--- src/rtl/alu_pkg.sv ---
// Shared op codes, FSM state type and helpers for the ALU arbiter.
package alu_pkg;

  localparam int unsigned OP_W = 4;

  localparam logic [OP_W-1:0] ALU_ADD = 4'b0000;
  localparam logic [OP_W-1:0] ALU_SUB = 4'b0001;
  localparam logic [OP_W-1:0] ALU_AND = 4'b0010;
  localparam logic [OP_W-1:0] ALU_OR  = 4'b0011;
  localparam logic [OP_W-1:0] ALU_XOR = 4'b0100;
  localparam logic [OP_W-1:0] ALU_SLT = 4'b0101;

  typedef enum logic [1:0] {
    IDLE = 2'd0,
    EXEC = 2'd1,
    RESP = 2'd2
  } arb_state_t;

  // True for op codes with a defined ALU meaning; others pass through untouched.
  function automatic logic op_is_known(input logic [OP_W-1:0] op);
    return (op == ALU_ADD) || (op == ALU_SUB) || (op == ALU_AND) ||
           (op == ALU_OR)  || (op == ALU_XOR) || (op == ALU_SLT);
  endfunction

endpackage

--- src/rtl/rr_arbiter_2.sv ---
// Two-way round-robin grant: a lone requester wins, a tie goes to the one not granted last.
module rr_arbiter_2 (
  input  logic [1:0] valid_i,
  input  logic       last_grant_i,
  output logic [1:0] grant_o
);

  // One-hot or zero grant from current valids and the previous winner.
  always_comb begin
    grant_o    = 2'b00;
    grant_o[0] = valid_i[0] & (~valid_i[1] | last_grant_i);
    grant_o[1] = valid_i[1] & (~valid_i[0] | ~last_grant_i);
  end

endmodule

--- src/rtl/alu_arbiter.sv ---
// Shares one combinational ALU between two requesters; one operation in flight,
// sequenced accept -> execute -> respond.
module alu_arbiter
  import alu_pkg::*;
#(
  parameter int unsigned WIDTH = 32
) (
  input  logic             clk,
  input  logic             rst,
  input  logic             r0_valid,
  output logic             r0_ready,
  input  logic [WIDTH-1:0] r0_a,
  input  logic [WIDTH-1:0] r0_b,
  input  logic [OP_W-1:0]  r0_op,
  output logic             r0_rsp_valid,
  input  logic             r0_rsp_ready,
  output logic [WIDTH-1:0] r0_result,
  output logic             r0_zero,
  input  logic             r1_valid,
  output logic             r1_ready,
  input  logic [WIDTH-1:0] r1_a,
  input  logic [WIDTH-1:0] r1_b,
  input  logic [OP_W-1:0]  r1_op,
  output logic             r1_rsp_valid,
  input  logic             r1_rsp_ready,
  output logic [WIDTH-1:0] r1_result,
  output logic             r1_zero,
  output logic [WIDTH-1:0] alu_in1,
  output logic [WIDTH-1:0] alu_in2,
  output logic [OP_W-1:0]  alu_op,
  input  logic [WIDTH-1:0] alu_out,
  input  logic             alu_zero
);

  arb_state_t       state_q, state_d;
  logic             owner_q, owner_d;
  logic             last_grant_q, last_grant_d;
  logic [WIDTH-1:0] a_q, a_d;
  logic [WIDTH-1:0] b_q, b_d;
  logic [OP_W-1:0]  op_q, op_d;
  logic [WIDTH-1:0] result_q, result_d;
  logic             zero_q, zero_d;
  logic [1:0]       grant;
  logic             accept_ok;
  logic             owner_rsp_ready;

  rr_arbiter_2 u_rr (
    .valid_i      ({r1_valid, r0_valid}),
    .last_grant_i (last_grant_q),
    .grant_o      (grant)
  );

  // Requests are only taken in IDLE, and never in a cycle that is being reset.
  assign accept_ok = (state_q == IDLE) && !rst;
  assign r0_ready  = accept_ok & grant[0];
  assign r1_ready  = accept_ok & grant[1];

  assign owner_rsp_ready = owner_q ? r1_rsp_ready : r0_rsp_ready;

  // Next-state and register updates for the accept/execute/respond sequence.
  always_comb begin
    state_d      = state_q;
    owner_d      = owner_q;
    last_grant_d = last_grant_q;
    a_d          = a_q;
    b_d          = b_q;
    op_d         = op_q;
    result_d     = result_q;
    zero_d       = zero_q;
    unique case (state_q)
      IDLE: begin
        if (r0_ready) begin
          a_d     = r0_a;
          b_d     = r0_b;
          op_d    = r0_op;
          owner_d = 1'b0;
          state_d = EXEC;
        end else if (r1_ready) begin
          a_d     = r1_a;
          b_d     = r1_b;
          op_d    = r1_op;
          owner_d = 1'b1;
          state_d = EXEC;
        end
      end
      EXEC: begin
        result_d = alu_out;
        zero_d   = alu_zero;
        state_d  = RESP;
      end
      RESP: begin
        if (owner_rsp_ready) begin
          last_grant_d = owner_q;
          state_d      = IDLE;
        end
      end
      default: state_d = IDLE;
    endcase
  end

  // State and datapath registers with synchronous reset.
  always_ff @(posedge clk) begin
    if (rst) begin
      state_q      <= IDLE;
      owner_q      <= 1'b0;
      last_grant_q <= 1'b1;
      a_q          <= '0;
      b_q          <= '0;
      op_q         <= ALU_ADD;
      result_q     <= '0;
      zero_q       <= 1'b0;
    end else begin
      state_q      <= state_d;
      owner_q      <= owner_d;
      last_grant_q <= last_grant_d;
      a_q          <= a_d;
      b_q          <= b_d;
      op_q         <= op_d;
      result_q     <= result_d;
      zero_q       <= zero_d;
    end
  end

  assign r0_rsp_valid = (state_q == RESP) && !owner_q;
  assign r1_rsp_valid = (state_q == RESP) &&  owner_q;
  assign r0_result    = result_q;
  assign r1_result    = result_q;
  assign r0_zero      = zero_q;
  assign r1_zero      = zero_q;
  assign alu_in1      = a_q;
  assign alu_in2      = b_q;
  assign alu_op       = op_q;

endmodule
--- config.mk ---
export PLATFORM = ihp-sg13g2
export DESIGN_NAME = alu_arbiter
export DESIGN_NICKNAME = d
export VERILOG_FILES = /design/src/rtl/alu_pkg.sv /design/src/rtl/rr_arbiter_2.sv /design/src/rtl/alu_arbiter.sv
export SDC_FILE = /design/constraint.sdc
export NUM_CORES = 1
export LEC_CHECK = 0
export BUFFER_PORTS_ARGS = -buffer_cell sg13g2_buf_1
export CAP_MARGIN = 20
export CORE_UTILIZATION = 42
export DETAILED_ROUTE_END_ITERATION = 10
export PLACE_DENSITY = 0.9
export SLEW_MARGIN = 5
export SYNTH_ARGS = -nofsm -noshare
export SYNTH_HDL_FRONTEND = slang
export SYNTH_SLANG_ARGS = --single-unit
--- constraint.sdc ---
create_clock -name clk -period 0.88 [get_ports clk]
set_input_delay 0.132 -clock clk [delete_from_list [all_inputs] [get_ports clk]]
set_output_delay 0.132 -clock clk [all_outputs]
set_load 0.01 [all_outputs]
* Word-level counts from Yosys, hierarchy flattened
Cells that the tools add are included.
** Word-level totals
- Bits in registers :: 105
** Cells by class
- Equality and inequality tests :: 4
- Multiplexer cells :: 13
- Bitwise gates (word level) :: 9
- Reduce and logical (&&, ||, !) cells :: 10
** Operators with widths (count)
- $mux 32 :: 4
- $mux 4 :: 2
- $mux 2 :: 3
- $pmux 2 s3 :: 1
- $reduce_and 2->1 :: 3
- $and 1x1->1 :: 4
- $logic_and 1x1->1 :: 3
- $mux 1 :: 3
- $ne 3x3->1 const B :: 1
- $not 1->1 :: 3
- $eq 2x1->1 const B :: 1
- $eq 2x2->1 const B :: 1
- $logic_not 1->1 :: 2
- $logic_not 2->1 :: 1
- $ne 2x2->1 const B :: 1
- $or 1x1->1 :: 2
- $reduce_bool 2->1 :: 1

* Longest topological paths before layout
Gate-level depths: netlist (run 1).
- Word-level depth :: 7
- Mapped depth :: 9

* Hierarchy
Synthesis (run 1) repeated with hierarchy kept, for this count alone.
** Unflattened totals
- Cells, all modules :: 665
- Area, all modules :: 10255.0 sq um
** Modules (own cells, without submodules)
- alu_arbiter :: instances 1, area each 10222.3 sq um, cells an instance 661
- rr_arbiter_2 :: instances 1, area each 32.7 sq um, cells an instance 4

* Worst setup path after synthesis (run 1)
Ideal clock, no wire load.
- Kind :: reg-to-reg
- Start :: register state_q[1]
- End :: register b_q[15] (netlist: alu_in2[15])
- Library setup time :: 0.123 ns
- Data required time :: 0.757 ns
- Buffers on the path :: 3
- Arrival :: 0.811 ns
- Cell stages (with the launch flop) :: 9
- Setup slack :: -0.054 ns
- Period minus slack after synthesis :: 0.934 ns
- Path through :: dfrbpq_1 -> nor3_2 -> nand3_1 -> buf_4 -> inv_8 -> buf_8 -> buf_8 -> a21oi_1 -> a21oi_1
** On the way
- Word-level cells in the longest chain between the ends :: 5
** Ends and longest elaborated chain
- start: declaration :: RTL line alu_arbiter.sv:35 : arb_state_t state_q, state_d;
- start signal: assignment :: RTL line alu_arbiter.sv:113 : state_q <= state_d;
- $logic_not 2->1 * :: RTL line alu_arbiter.sv:54, alu_arbiter.sv:70
- $logic_and 1x1->1 :: RTL line alu_arbiter.sv:54 : assign accept_ok = (state_q == IDLE) && !rst;
- $and 1x1->1 (on tied branches) :: RTL line alu_arbiter.sv:55, alu_arbiter.sv:56
- $reduce_bool 2->1 (no source line)
- $reduce_and 2->1 (no source line)
- end signal: assignment :: RTL line alu_arbiter.sv:108 : b_q <= '0;
- end signal: assignment :: RTL line alu_arbiter.sv:117 : b_q <= b_d;
- end: declaration :: RTL line alu_arbiter.sv:39 : logic [WIDTH-1:0] b_q, b_d;
Every way passes the cells marked *; elsewhere a longest branch is shown, timed or not.
A chain may end at the register's enable or synchronous reset.

* Worst setup path in the final report (run 1)
- Start :: register state_q[0]
- End :: register a_q[15] (netlist: alu_in1[15])
** On the way
- Word-level cells in the longest chain between the ends :: 5
** Ends and longest elaborated chain
- $logic_not 2->1 * :: RTL line alu_arbiter.sv:54, alu_arbiter.sv:70
- $logic_and 1x1->1 :: RTL line alu_arbiter.sv:54
- $and 1x1->1 (on tied branches) :: RTL line alu_arbiter.sv:55, alu_arbiter.sv:56
- $reduce_bool 2->1 (no source line)
- $reduce_and 2->1 (no source line)
- end signal: assignment :: RTL line alu_arbiter.sv:107 : a_q <= '0;
- end signal: assignment :: RTL line alu_arbiter.sv:116 : a_q <= a_d;
- end: declaration :: RTL line alu_arbiter.sv:38 : logic [WIDTH-1:0] a_q, a_d;
Marked as above.

==> impl_results.md, run 1 <==
* Outcome: finished with violations
* Failing checks: max-fanout violations, negative setup slack
* Flops & latches, synth at 105
* Metal3 GRT Util at 18.8%
* Crit share post-route at 135%
* Crit path launch: state_q[0]$_SDFFE_PP0P_
* P per Cell Area at between 800 and 900 mW/mm^2
* Core area at 0.0213 sq mm
* Initial Utilization at 43.6%
* Worst Hold Depth at 3
* Synth warnings at 1
* Critical Path AT at 1360 ps
* Die Y at 184 um
* Synth area leader: dfrbpq_1
* Die area at 0.0338 sq mm
* RR Startpoint: state_q[0]$_SDFFE_PP0P_
* Area grow syn2layout at 72.4%
* Initial antenna violation count at 0
* First-pass GRT wire length at 46600 um
* Commonest cells after routing, fill and taps aside: buf_1 (351), a21oi_1 (108), tiehi (105)
* DIE WIDTH at 184 um
* Final HPWL DP at 23100 um
* Clock tree buffer depth at 2
* Max-fanout violation count at 1
* Total track usage at 12.3%
* Worst slew pin tran at 262 ps
* Avg Inst Size Synth at roughly 16 sq um
* HP Class: input port to register
* Design area at 0.0160 sq mm
* Detail Route Antenna Nets at 0
* CTS H-tree lvls at 4
* Ports at 313
* Tap cells at 0
* Largest net degree at the start of global routing at 17
* Worst EP required at 1050 ps
* LEAKAGE at 495 nW
* Minimum clock period at 1190 ps
* Total congestion overflow at 0
* Placed instance area at 0.0130 sq mm
* Top area cells in the synthesized netlist: dfrbpq_1 (55%), a21oi_1 (17%), nand2_1 (11%)
* Cts bufs inserted at 17
* Layout cell share with drive strength beyond 1 at between 20% and 30%
* Area occupied by multi-input gates at about 0.0039 sq mm
* Seq/Total Area, Yosys at a little under three fifths
* Final WL at 33500 um
* WL/cell at 29.7 um
* Yosys cell types at 19
* PortBufs at between 300 and 400
* CP max FO at 6
* Detail-routed via count per cell at 5.57
* Remaining DRCs at 0
* CTS Sinks at 105
* Synth Cell Area at 0.00929 sq mm
* RSZ-0062 raised after global routing: yes
* CTS tree: built
* FMAX at 840 MHz
* Hold EP: alu_in1[28]$_SDFFE_PP0P_
* Layout fillers at 861
* Pins over their slew limit at 0
* GPL Wtd Cong at 0.627
* Crit path capture type: register
* Setup ws final at -310 ps
* Global routing's busiest layer: Metal2
* Hold_sp: r1_a[28]
* Synth Instances at 585
* Yosys top cell area share at approximately 55%
* Rows at 38
* Worst reg2reg path depth at 11
* Vias in the first global route at 6176
* Maxcap violations at 0
* Ant diodes at 0
* Maximum vdd ir drop at between 30000 and 40000 uV
* Crit start category: register
* 1st-iter DRT viols at between 500 and 600
* Reg-to-reg endpoint: alu_in1[15]$_SDFFE_PP0P_
* Clk Latency, worst-skew pair at slightly below 300 ps
* Final Setup Violations at 107
* Placed insts at 1023
* Metal4 Use GR at less than 1%
* Setup Skew at 5.17 ps
* Layout Cells excl Fill at 1127
* Clk Tree Root Cell: buf_8
* Nets at 1297
* Commonest non-fill, non-tap cell in the layout: buf_1
* Grt Metal2 use at 31.5%
* Clock transition at path regs at 30 ps
* Slew headroom at 89.6%
* Crit path kind: register to register
* Via count at around 6300
* TritonRoute pass-1 iters at 4
* Final number of hold-violating endpoints at 0
* Register area at 0.00515 sq mm
* R2r setup slk at -310 ps
## kinds of logic (layout without fill, tap and decap cells)
group	Yosys count	count (layout)	synth area share, %
flops	105	105	55.4
compound gates	243	243	23.7
other cells	1	105	0.0781
simple gates	151	151	12.1
buf+inv	85	523	8.71
## repair_timing
action | CTS | global route
pin swaps | 45 | 17
setup endpoints to repair | 99 | 109
gates resized for setup | 112 | 69
hold endpoints to repair | 45 | 8
setup buffers | 19 | 11
hold buffers | 45 | 8
## per-stage QoR
| stage | TNS, ps | total power, mW | setup slack, ps | utilization, % | hold slack [ps] |
|---|---|---|---|---|---|
| 2_1_floorplan | -1490 | 8.04 | -30.1 | - | 233 |
| 3_3_place_gp | -15540 | 8.88 | -236 | 61.1 | 292 |
| 3_5_place_dp | -16200 | 8.95 | -244 | 61.1 | 299 |
| 4_1_cts | -20400 | 13.6 | -342 | 72.2 | 0.0920 |
| 5_1_grt | -27170 | 14.3 | -390 | 75.2 | -5.65 |
| 6_report | -20000 | 13.8 | -310 | 75.2 | 12.3 |
## metal layers
layer | share of wire [%] | routed length (um) | up-vias
Metal5 | 0.13 | 44 | -
Metal4 | 6.4 | 2130 | 6
Metal3 | 43 | 14500 | 338
Metal2 | 50 | 16800 | 2918
Metal1 | - | - | 3011
## synthesized netlist by cell type
master and instances:
nand2b_1 4, inv_4 1, o21ai_1 70, buf_4 14, a21oi_1 173, tiehi 1
inv_8 1, nor3_2 1, and3_1 1, nand2_1 137, dfrbpq_1 105, nor2_1 3
inv_1 1, nand3_1 1, buf_2 7, and2_1 1, nor2b_1 3, buf_1 57
buf_8 4
## worst max-delay path: stages (launching register included)
cell and delay (ps):
dfrbpq_2 180, nor3_2 90, nand3_1 140, buf_8 130, inv_16 30, buf_2 90
buf_16 80, buf_16 70, buf_16 70, buf_1 70, a21oi_2 60, a21oi_2 60
## report_power, final
part / internal (mW) / switching (mW) / total, mW
clock: 2.74 / 1.47 / 4.21
sequential: 6.97 / 0.180 / 7.15
combinational: 1.22 / 1.24 / 2.46
## worst max path at each step
stage | to | slack [ps] | cells past startpoint
final | alu_in1[15]$_SDFFE_PP0P_ | -310 | 11
after global routing | r0_ready | -390 | 7
after CTS | r0_ready | -340 | 7
after detailed placement | alu_in2[25]$_SDFFE_PP0P_ | -240 | 7
after global placement | alu_in1[27]$_SDFFE_PP0P_ | -240 | 7
after floorplan | alu_in2[15]$_SDFFE_PP0P_ | -30 | 9
## state kept, by name, summed over array words and instances, names as in the netlist
register	flops
r0_result	32
state_q	2
alu_in1	32
r0_zero	1
owner_q	1
alu_op	4
last_grant_q	1
alu_in2	32
## layout make-up
cell class	instances	area share, %
repair buffers	496	33.6
flip-flops and latches	105	32.1
multi-input cells	394	24.2
tie cells	105	4.76
clock buffers	17	4.68
inverters	3	0.464
clock inverters	7	0.238
Power figures use the tool's default switching activity.
==> run 2: changes to the inputs <==
SETUP_SLACK_MARGIN = 0.4   (was unset)
clock period = 1 ns   (was 0.88 ns; I/O delays follow)
==> run 2 against run 1 <==
The run still ends with max-fanout violations, negative setup slack unresolved. Clock-buffer cell count unchanged. Wire length rose by 33%. Critical path type unchanged. Critical path depth did not move. Non-clock buffer count increased by 25. Final cell count is 2.2% higher. Core utilization grew 13 points. Setup slack worse by 140 ps. Register-to-register slack got worse by 140 ps. Largest cell class unchanged. Clock skew about the same. Hold slack better by 13 ps.
==> impl_results.md, run 2 (synthesis gave the netlist of run 1 again) <==
* Outcome: finished with violations
* Failing checks: max-fanout violations, negative setup slack
* Crit-path most repeated cell: buf_1
* Area grow syn2layout at 101%
* Switch Pwr at ~3.0 mW
* Register share of total power at 48.0%
* Clock power share at 28.2%
* GPL Wtd Cong at 0.601
* Ports at 313
* Crit-path slowest cell: dfrbpq_2
* Nets at 1322
* Hold EP: alu_in2[26]$_SDFFE_PP0P_
* Reg-to-reg endpoint: alu_in1[15]$_SDFFE_PP0P_
* Crit path capture type: register
* Initial Utilization at 43.6%
* Worst Hold Depth at 3
* Clk Latency, worst-skew pair at ~300 ps
* Setup Skew at approximately 5.4 ps
* Hold Slack at between 20 and 30 ps
* Final WL at 44700 um
* Switch share at 22.5%
* Cts bufs inserted at 17
* CP max stage delay at between 150 and 200 ps
* FMAX at 688 MHz
* Internal power at 10.4 mW
* Layout fillers at roughly 530
* Max-fanout violation count at 1
* Rows at 38
* First-pass GRT wire length at 47000 um
* Maxcap violations at 0
* CTS tree: built
* Final HPWL DP at 23300 um
* Logic pwr share at 23.7%
* Remaining DRCs at 0
* HP Class: input port to register
* Via count at 7194
* Final Setup Violations at 93
* Crit share post-route at 145%
* Clock tree buffer depth at 2
* Detail Route Antenna Nets at 0
* Clock transition at path regs at 30 ps
* CTS H-tree lvls at 4
* Pins over their slew limit at 0
* Tap cells at 0
* Ant diodes at 0
* Setup ws final at -454 ps
* TritonRoute pass-1 iters at 5
* 1st-iter DRT viols at around 960
* DIE WIDTH at 184 um
* Vias in the first global route at 6103
* Total congestion overflow at 0
* Hold_sp: r1_b[26]
* Die Y at 184 um
* Maximum vdd ir drop at 7590 uV
* Fin util at 87.9%
* Worst slew pin tran at 318 ps
* R2r setup slk at -450 ps
* RSZ-0062 raised after global routing: yes
* CTS Sinks at 105
* Critical Path AT at around 1600 ps
* Commonest cells after routing, fill and taps aside: buf_1 (281), buf_8 (146), a21oi_2 (110)
* Total track usage at approximately an eighth
* Slew headroom at between 80% and 90%
* Initial antenna violation count at 0
* Largest net degree at the start of global routing at 17
* Worst reg2reg path depth at 11
* PortBufs at roughly 310
* Die area at 0.0338 sq mm
* RR Startpoint: state_q[1]$_SDFFE_PP0P_
* CP cell instances: nor3_2 -> buf_1 -> buf_1 -> buf_1 -> nand2b_1 -> buf_8 -> inv_16 -> buf_16 -> buf_16 -> o21ai_1 -> a21oi_1
* Clk Tree Root Cell: buf_8
* Core area at 0.0213 sq mm
* CP max FO at 7
* WL/cell at 38.8 um
* P per Cell Area at 719 mW/mm^2
* Minimum clock period at 1450 ps
* LEAKAGE at 443 nW
* Worst EP required at 1150 ps
* Commonest non-fill, non-tap cell in the layout: buf_1
* Detail-routed via count per cell at 6.24
* Layout cell share with drive strength beyond 1 at 45.3%
* Final number of hold-violating endpoints at 0
* Crit path kind: register to register
* Crit start category: register
[run 2: repair_timing]
item                                   in CTS  in global routing
setup buffers                              48                 69
pin swaps                                  11                 68
hold buffers                                1                  0
setup endpoints to repair                 243                243
gates resized for setup                   248                354
endpoints found under the hold margin       1                  0
[run 2: final cells by class]
cell class	count	area (sq um)	share of cell area, %
Clock buffer	17	749	4.00
Clock inverter	7	38.1	0.204
Inverter	3	58.1	0.310
Multi-Input combinational cell	394	4180	22.3
Sequential cell	105	5300	28.3
Tie cell	105	762	4.07
Timing Repair Buffer	521	7630	40.8
[run 2: worst max path at each step]
stage | slack, ps | endpoint | from | depth (start not counted)
global placement | -110 | alu_in1[15]$_SDFFE_PP0P_ | rst | 8
detailed placement | -170 | alu_in1[19]$_SDFFE_PP0P_ | rst | 8
finish | -450 | alu_in1[15]$_SDFFE_PP0P_ | state_q[1]$_SDFFE_PP0P_ | 11
global route | -520 | alu_in2[31]$_SDFFE_PP0P_ | state_q[1]$_SDFFE_PP0P_ | 11
CTS | -230 | r0_ready | state_q[0]$_SDFFE_PP0P_ | 7
floorplan | 80 | alu_in2[15]$_SDFFE_PP0P_ | rst | 9
[run 2: per-stage QoR]
| stage | instances | TNS [ps] | setup WS [ps] | total power [mW] | instance area (sq um) |
|---|---|---|---|---|---|
| after detailed placement | 1010 | -8690 | -172 | 7.86 | 12900 |
| final | 1152 | -27360 | -454 | 13.5 | 18700 |
| after CTS | 1083 | -12060 | -234 | 12.0 | 15500 |
| after floorplan | 689 | 0 | 77.7 | 7.16 | 10500 |
| after global placement | 1008 | -3640 | -107 | 7.80 | 12900 |
| after global routing | 1152 | -34370 | -523 | 13.8 | 18700 |
[run 2: per-layer routing]
metal   global-route usage, %  part of all wire [%]  wire, um  vias to the layer above
Metal2                   33.9                    52     23100                     3494
Metal3                   17.3                    36     16000                      626
Metal4                  0.863                    12      5510                       10
Metal5                      0                  0.13        60                        -
Metal1                      -                     -         -                     3064
[run 2: power by group through the flow]
stage	Combinational (mW)	Sequential [mW]	Clock, mW
after global routing	3.33	6.47	3.98
after floorplan	0.802	6.36	0
final	3.19	6.46	3.80
after detailed placement	1.54	6.32	0
after CTS	1.99	6.34	3.72
after global placement	1.49	6.31	0
[run 2: critical path, delay by kind of cell (launching register included)]
family	cells	cell delay, ps
buffers and inverters	7	650
DFF	1	190
and+or+nand+nor	2	250
AOI/OAI and AO/OA	2	220
==> run 3: changes to the inputs <==
CORE_UTILIZATION = 43   (was 42)
CTS_BUF_LIST = sg13g2_buf_8   (was unset)
PLACE_DENSITY = 0.92   (was 0.9)
==> run 3 against run 2 <==
The flow still finishes with violations (max-fanout violations, negative setup slack). Core utilization decreased by 6.7 points. Clock-buffer cell count stayed put. Sequential share of layout area up 2.7 points. Largest power group unchanged. Final area is 8.8% lower. Combinational power fell by 15%. Maximum frequency is 22% higher. Critical path depth fell by 2. Global-route usage is 1.4 points lower. Sequential power is 0.6% lower. Total power fell by 14%. Setup slack improved by 260 ps. Critical path type unchanged.
==> impl_results.md, run 3 (synthesis gave the netlist of run 1 again) <==
* CP cell instances: nor3_2 -> nand3_1 -> buf_4 -> inv_8 -> buf_16 -> buf_4 -> buf_2 -> a21oi_1 -> a21oi_1
* Wl on Metal2 at between 15000 and 20000 um
* Layout cell share with drive strength beyond 1 at 40.7%
* Slew headroom at 89.2%
* Crit share post-route at 119%
* First-pass GRT wire length at 42100 um
* Final WL at 38400 um
* Total power draw at 11.6 mW
* LEAKAGE at 469 nW
* Tap cells at 0
* Failing checks: max-fanout violations, negative setup slack
* Clk Tree Root Cell: buf_8
* Final Setup Violations at between 70 and 80
* Routed wl Metal3 at between 10000 and 15000 um
* FMAX at 840 MHz
* Maxcap violations at 0
* Final HPWL DP at ~23000 um
* Fin util at 81.2%
* WL/cell at 33.9 um
* Critical Path AT at approximately 1300 ps
* TritonRoute pass-1 iters at 5
* Cts bufs inserted at 17
* Initial antenna violation count at 0
* RSZ-0062 raised after global routing: yes
* Commonest non-fill, non-tap cell in the layout: buf_1
* Clock tree buffer depth at 2
* Ant diodes at 0
* Die area at approximately 0.033 sq mm
* Design area at 0.0171 sq mm
* DIE WIDTH at approximately 180 um
* CTS H-tree lvls at 4
* Max-fanout violation count at 1
* Routed wl Metal4 at roughly 3900 um
* Placed instance area at around 0.013 sq mm
* Minimum clock period at 1190 ps
* HP Class: input port to register
* Final number of hold-violating endpoints at 0
* Core area at 0.0210 sq mm
* Setup ws final at -191 ps
* Worst EP required at 1090 ps
* Worst slew pin tran at about 270 ps
* Largest net degree at the start of global routing at 17
* P per Cell Area at around 680 mW/mm^2
* Critical path's top delay family: buffers and inverters
* Setup Skew at 9.89 ps
* Initial Utilization at 44.2%
* Total congestion overflow at 0
* Outcome: finished with violations
* CTS tree: built
* CTS Sinks at 105
* Remaining DRCs at 0
* 1st-iter DRT viols at 682
* Die Y at 182 um
* Clock transition at path regs at 40 ps
* Nets at ~1300
* Crit start category: register
* Pins over their slew limit at 0
* Worst Path Buf+Inv at 5
* Commonest cells after routing, fill and taps aside: buf_1 (265), buf_8 (134), a21oi_1 (115)
* Detail Route Antenna Nets at 0
* Rows at 38
* Cts-stage hold buffer count at 0
* GPL Wtd Cong at 0.595
* Vias in the first global route at 5843
* Crit path capture type: register
* Ports at 313
* Detail-routed via count per cell at 5.97
* Via count at 6775
* Total track usage at 11.2%
* Area grow syn2layout at 83.7%
* Crit path kind: register to register
* PortBufs at 312
* CP max stage delay at 190 ps
* CP max FO at 6
* Maximum vdd ir drop at 11300 uV
* Crit-path slowest cell: dfrbpq_2
* Clk Latency, worst-skew pair at ~230 ps
## run 3: metal layers
metal / part of all wire [%] / global-route usage [%]
Metal5: 0.42 / 0
Metal2: 52 / 29.2
Metal4: 10 / 0.462
Metal3: 37 / 16.6
## run 3: worst min-delay path, stage by stage
cell	delay (ps)
buf_1	50
nand2_1	30
a21oi_1	50
## run 3: final timing paths
path                                   from                        end  slack [ps]  cells past startpoint
hold reg to reg   r0_result[2]$_SDFFE_PP0P_  r0_result[2]$_SDFFE_PP0P_         330                      2
setup reg to reg    state_q[1]$_SDFFE_PP0P_   alu_in2[14]$_SDFFE_PP0P_        -190                      9
setup / recovery    state_q[1]$_SDFFE_PP0P_   alu_in2[14]$_SDFFE_PP0P_        -190                      9
hold / removal                     r1_a[12]   alu_in1[12]$_SDFFE_PP0P_          80                      3
## run 3: cell type report
class                      instances  area, sq um
clock buffer                      17          401
clock inverter                    15         81.6
fill                             690         3960
inverter                           3         41.7
multi-input combinational        394         3910
sequential                       105         5290
tie                              105          762
timing repair buffer             496         6580
## run 3: repair_timing
action | 4_1_cts | 5_1_grt
setup buffers | 9 | 73
gates resized for setup | 100 | 377
endpoints found under the setup margin | 243 | 243
pin swaps | 7 | 53
## run 3: power by group
group          switching, mW  internal (mW)
logic                   1.21           1.49
clock network           1.19           1.29
registers              0.217           6.20
total                   2.61           8.98
## run 3: per-stage QoR
stage / setup TNS [ps] / setup WS (ps) / std cells / hold WS [ps]
3_5_place_dp: -7910 / -162 / 1021 / 301
3_3_place_gp: -6800 / -143 / 1021 / 292
5_1_grt: -11300 / -252 / 1135 / 41.5
4_1_cts: -6810 / -146 / 1062 / 62.4
2_1_floorplan: 0 / 77.7 / 689 / 248
6_report: -6980 / -191 / 1135 / 76.2
